**src/rtl/char_cnt_timer.sv**
```systemverilog
// Character-count timer: counts qualifying UART bytes up to a target and
// reports how many clock cycles the measurement took, with an optional timeout.
module char_cnt_timer #(
   parameter int unsigned CNT_W       = 16,
   parameter int unsigned TIME_W      = 32,
   parameter int unsigned TIMEOUT_CYC = 0
) (
   input  logic              clk,
   input  logic              rst,
   input  logic              start,
   input  logic [CNT_W-1:0]  target_cnt,
   input  logic              match_en,
   input  logic [7:0]        match_char,
   input  logic              rx_valid,
   input  logic [7:0]        rx_data,
   output logic              busy,
   output logic              done,
   output logic              done_pulse,
   output logic              timeout,
   output logic [CNT_W-1:0]  char_count,
   output logic [TIME_W-1:0] elapsed
);

   typedef enum logic [1:0] {
      S_IDLE,
      S_COUNT,
      S_DONE,
      S_TIMEOUT
   } state_t;

   localparam logic              TO_EN   = (TIMEOUT_CYC != 0);
   localparam logic [TIME_W-1:0] TO_VAL  = TIME_W'(TIMEOUT_CYC);
   localparam logic [TIME_W-1:0] TO_LAST = TIME_W'(TIMEOUT_CYC - 1);
   localparam logic [TIME_W-1:0] EL_MAX  = {TIME_W{1'b1}};

   state_t              state_q;
   logic [CNT_W-1:0]    cnt_q;
   logic [TIME_W-1:0]   el_q;
   logic [CNT_W-1:0]    target_q;
   logic                men_q;
   logic [7:0]          mchar_q;
   logic                busy_q;
   logic                done_q;
   logic                pulse_q;
   logic                timeout_q;

   logic                qualify;
   logic                cnt_inc;
   logic                complete;
   logic                to_hit;
   logic [CNT_W-1:0]    cnt_d;
   logic [TIME_W-1:0]   el_d;

   // NOTE: every signal is assigned unconditionally here, so no latch can be inferred.
   always_comb begin
      qualify  = rx_valid && (!men_q || (rx_data == mchar_q));
      cnt_d    = cnt_q + CNT_W'(1);
      // A zero target finishes on the first COUNT edge without counting anything.
      cnt_inc  = qualify && (target_q != '0);
      complete = (target_q == '0) || (qualify && (cnt_d == target_q));
      to_hit   = TO_EN && (el_q == TO_LAST);
      el_d     = (el_q == EL_MAX) ? el_q : el_q + TIME_W'(1);
   end

   // NOTE: sequential state uses non-blocking assignments so all registers update together.
   always_ff @(posedge clk) begin
      if (rst) begin
         state_q   <= S_IDLE;
         cnt_q     <= '0;
         el_q      <= '0;
         target_q  <= '0;
         men_q     <= 1'b0;
         mchar_q   <= '0;
         busy_q    <= 1'b0;
         done_q    <= 1'b0;
         pulse_q   <= 1'b0;
         timeout_q <= 1'b0;
      end else begin
         pulse_q <= 1'b0;
         if (start) begin
            state_q   <= S_COUNT;
            cnt_q     <= '0;
            el_q      <= '0;
            target_q  <= target_cnt;
            men_q     <= match_en;
            mchar_q   <= match_char;
            busy_q    <= 1'b1;
            done_q    <= 1'b0;
            timeout_q <= 1'b0;
         end else begin
            unique case (state_q)
               S_COUNT: begin
                  if (cnt_inc) cnt_q <= cnt_d;
                  // Completion outranks timeout; elapsed freezes on the completing edge.
                  if (complete) begin
                     state_q <= S_DONE;
                     busy_q  <= 1'b0;
                     done_q  <= 1'b1;
                     pulse_q <= 1'b1;
                  end else if (to_hit) begin
                     state_q   <= S_TIMEOUT;
                     busy_q    <= 1'b0;
                     timeout_q <= 1'b1;
                     el_q      <= TO_VAL;
                  end else begin
                     el_q <= el_d;
                  end
               end
               S_IDLE, S_DONE, S_TIMEOUT: begin
                  state_q <= state_q;
               end
               default: state_q <= S_IDLE;
            endcase
         end
      end
   end

   assign busy       = busy_q;
   assign done       = done_q;
   assign done_pulse = pulse_q;
   assign timeout    = timeout_q;
   assign char_count = cnt_q;
   assign elapsed    = el_q;

`ifndef SYNTHESIS
   status_exclusive: assert property (@(posedge clk) $onehot0({busy_q, done_q, timeout_q}));
`endif

endmodule

```
**config.mk**
```make
export PLATFORM = ihp-sg13g2
export DESIGN_NAME = char_cnt_timer
export DESIGN_NICKNAME = d
export VERILOG_FILES = /design/src/rtl/char_cnt_timer.sv
export SDC_FILE = /design/constraint.sdc
export NUM_CORES = 1
export LEC_CHECK = 0
export ABC_AREA = 1
export BUFFER_PORTS_ARGS = -buffer_cell sg13g2_buf_4
export CAP_MARGIN = 20
export CORE_MARGIN = 20
export CORE_UTILIZATION = 50
export CTS_BUF_LIST = sg13g2_buf_8
export CTS_CLUSTER_DIAMETER = 80
export CTS_CLUSTER_SIZE = 8
export DETAILED_ROUTE_END_ITERATION = 8
export PLACE_DENSITY_LB_ADDON = 0.2
export SYNTH_ARGS = -nofsm -noshare
export SYNTH_HDL_FRONTEND = slang
export SYNTH_SLANG_ARGS = --single-unit
```
**constraint.sdc**
```tcl
create_clock -name clk -period 3.4 [get_ports clk]
set_clock_uncertainty 0.1 [all_clocks]
set_input_delay 0.34 -clock clk [delete_from_list [all_inputs] [get_ports clk]]
set_output_delay 0.34 -clock clk [all_outputs]
set_load 0.03 [all_outputs]
```
==> qor.yml <==
vias_per_cell: 5.24
tightestPinTransition_ns: 0.285
dieHeight_um: 164
critPathCaptureType: "register"
slowest_delay_ns: 0.30
clk_path_buf_depth: 2
hold_end: "state_q[0]"
p_per_area_mw_per_mm2: 203
yosysSeqAreaShare_pct: 48.1
diodes: 0
holdCritPathClass: "in2reg"
fin_crit_ns: 2.93
drive_above_1_share_pct: 17.2
final_max_slew_viol_count: 0
period_share_pct: 86.3
relSlewSlack_pct: 88.6
cts_resized: 0
drt-total-wl_um: 14800
fmax_ghz: 0.341
setup_viol: 0
dieWidth_um: 164
synth_compound_area_share_pct: 13.5
initial_core_util_pct: 51.6
ant_nets: 0
start_kind: "register"
post_synth_num_cell_types: 31
hold_viol_final: 0
cp.arrival_ns: 2.92
design.die.area_sq_mm: 0.0270
cts_tree: "built"
port_buffers: 87
synthFlopType: "dfrbpq_1"
io_pins: 89
synth-seq-cells: 76
grt-ovfl-total: 0
gp_congestion: 0.545
syn_area_sq_mm: 0.00774
critPathKind: "reg2reg"
h-tree-depth: 4
taps: 0
whs_path_depth: 2
syn_area_per_cell_sq_um: 14.8
dp_hpwl_um: 12200
outcome: "finished with violations"
syn_to_final_growth_pct: 28.7
synthMuxAreaShare_pct: 0
worstPathRequired_ns: 3.39
cts.sinks: 76
wire_per_inst_um: 20.7
rsz0062_at_grt: "false"
cp_cell_sequence: "nand2_2, nor3_2, nand4_1, nor3_2, nand4_1, nor3_2, nand4_1, nor3_2, nand4_1, nor3_2, nand3_1, nand2_2, buf_1, nand2_2, a21oi_1"
synth-simple-area-share_pct: 21.9
p_leak_nw: 366
drt_iter0_drc: 165
yosys_warnings: 1
hold_start: "rst"
first_global_vias: 3799
rows: 32
r2r_end: "elapsed[2]"
fanout_violations: 1
hold_ws_ns: 0.144
antenna_found_initial: 0
clock_latency_ns: 0.23
core_region_area_sq_mm: 0.0150
synth_comb_area_leader: "simple AND/OR/NAND/NOR gates"
drc_errors: 0
crit_top_cell: "nor3_2"
dr.pass1.iters: 4
synthXorXnorAreaFrac_pct: 8.07
timing.rr.start: "elapsed[0]"
rrSetupSlack_ns: 0.47
path_max_fanout: 7
clk_pin_slew_worst_paths_ns: 0.03
rr_worst_depth: 15
cpMaxStageDelayCell: "nand4_1"
finalSetupTns_ns: 0
grt_pass1_wl_um: 23400
vias: 3751
numCtsBuffers: 17
final_nets: 751
maxCapViolations: 0
synth_cells: 523
ir_drop_v: 0.00830
track_usage_pct: 7.65
violations: "max-fanout violations"
grt_max_degree: 17
cts_root_buf: "buf_8"
==> where the power goes <==
part / internal, mW / total [mW] / switching (mW)
sequential: 1.25 / 1.26 / 0.0170
clock: 0.367 / 0.599 / 0.233
combinational: 0.0688 / 0.157 / 0.0884
total: 1.68 / 2.02 / 0.338
==> synth_stat cells (2+ instances only) <==
master	count	share of area, %
nand2b_1	3	0.35
nand2_2	6	0.84
nand3_1	38	4.5
nor3_1	7	0.82
nand2_1	63	5.9
inv_1	65	4.6
nor2_2	3	0.42
xnor2_1	36	6.8
nor2b_1	17	2.0
dfrbpq_1	76	48
a221oi_1	2	0.38
xor2_1	7	1.3
o21ai_1	44	5.2
nor3_2	5	1.1
buf_4	7	1.3
a21oi_1	64	7.5
nor2_1	40	3.8
nand4_1	7	0.98
buf_1	16	1.5
nor4_1	5	0.70
buf_8	2	0.61
==> stage by stage <==
stage                     area (sq um)  instances  power, mW  worst slack (ns)  util [%]
after CTS                         9940        714       2.03             0.393      66.4
final                             9960        716       2.02             0.467      66.5
after detailed placement          9520        693       1.43             0.407      63.5
after floorplan                   8280        598       1.37             0.923         -
after global placement            9520        693       1.42             0.481      63.5
after global routing              9960        716       2.08            0.0910      66.5
==> layout make-up <==
cell class	instances	area [sq um]
Clock buffer	17	401
Clock inverter	4	21.8
Fill cell	788	5020
Inverter	66	361
Multi-Input combinational cell	353	3360
Sequential cell	76	3720
Tie cell	77	559
Timing Repair Buffer	123	1530
==> state kept, by name, summed over array words and instances, names as in the netlist <==
signal / flops
char_count: 16
done_pulse: 1
elapsed: 32
mchar_q: 8
men_q: 1
state_q: 2
target_q: 16
==> per-layer routing <==
metal,routed length [um],up-vias,global-route usage (%)
Metal5,0,-,0
Metal4,474,0,0.0170
Metal3,6570,87,12.1
Metal2,7810,1601,19.3
Metal1,-,2063,-
==> repair_timing <==
item,CTS,global route
hold buffers,0,0
endpoints found under the setup margin,0,1
setup buffers,0,2
==> kinds of logic (layout without fill, tap and decap cells) <==
| logic type | Yosys count | count (layout) |
|---|---|---|
| flops | 76 | 76 |
| xor+xnor | 43 | 43 |
| compound gates | 113 | 113 |
| other cells | 2 | 77 |
| buf+inv | 92 | 210 |
| simple gates | 197 | 197 |
==> how the worst max path moves through the flow <==
stage	startpoint	endpoint	slack, ns	cells after the start
after floorplan	elapsed[0]	elapsed[5]	0.92	16
after global placement	char_count[1]	elapsed[30]	0.48	22
after detailed placement	char_count[1]	elapsed[30]	0.41	22
after CTS	char_count[1]	elapsed[30]	0.39	22
after global routing	char_count[1]	elapsed[5]	0.09	23
final	elapsed[0]	elapsed[2]	0.47	15
==> cell usage in the layout, fill, tap and decap left out, drive strengths merged <==
cell | synthesis | layout
a21o | 1 | 1
a21oi | 65 | 65
a221oi | 2 | 2
a22oi | 1 | 1
buf | 26 | 140
dfrbpq | 76 | 76
inv | 66 | 70
nand2 | 69 | 69
nand2b | 4 | 4
nand3 | 38 | 38
nand4 | 7 | 7
nor2 | 43 | 43
nor2b | 17 | 17
nor3 | 12 | 12
nor4 | 6 | 6
o21ai | 44 | 44
or2 | 1 | 1
tiehi | 1 | 76
tielo | 1 | 1
xnor2 | 36 | 36
xor2 | 7 | 7
==> worst max-delay path: cells and delay by family, from the launching register on <==
| kind | cells | cell delay, ns |
|---|---|---|
| buffers and inverters | 1 | 0.16 |
| flip-flops | 1 | 0.24 |
| AND/OR/NAND/NOR | 13 | 2.21 |
| AO/OA/AOI/OAI | 1 | 0.07 |
No activity file was read; power rests on OpenSTA's default activity.
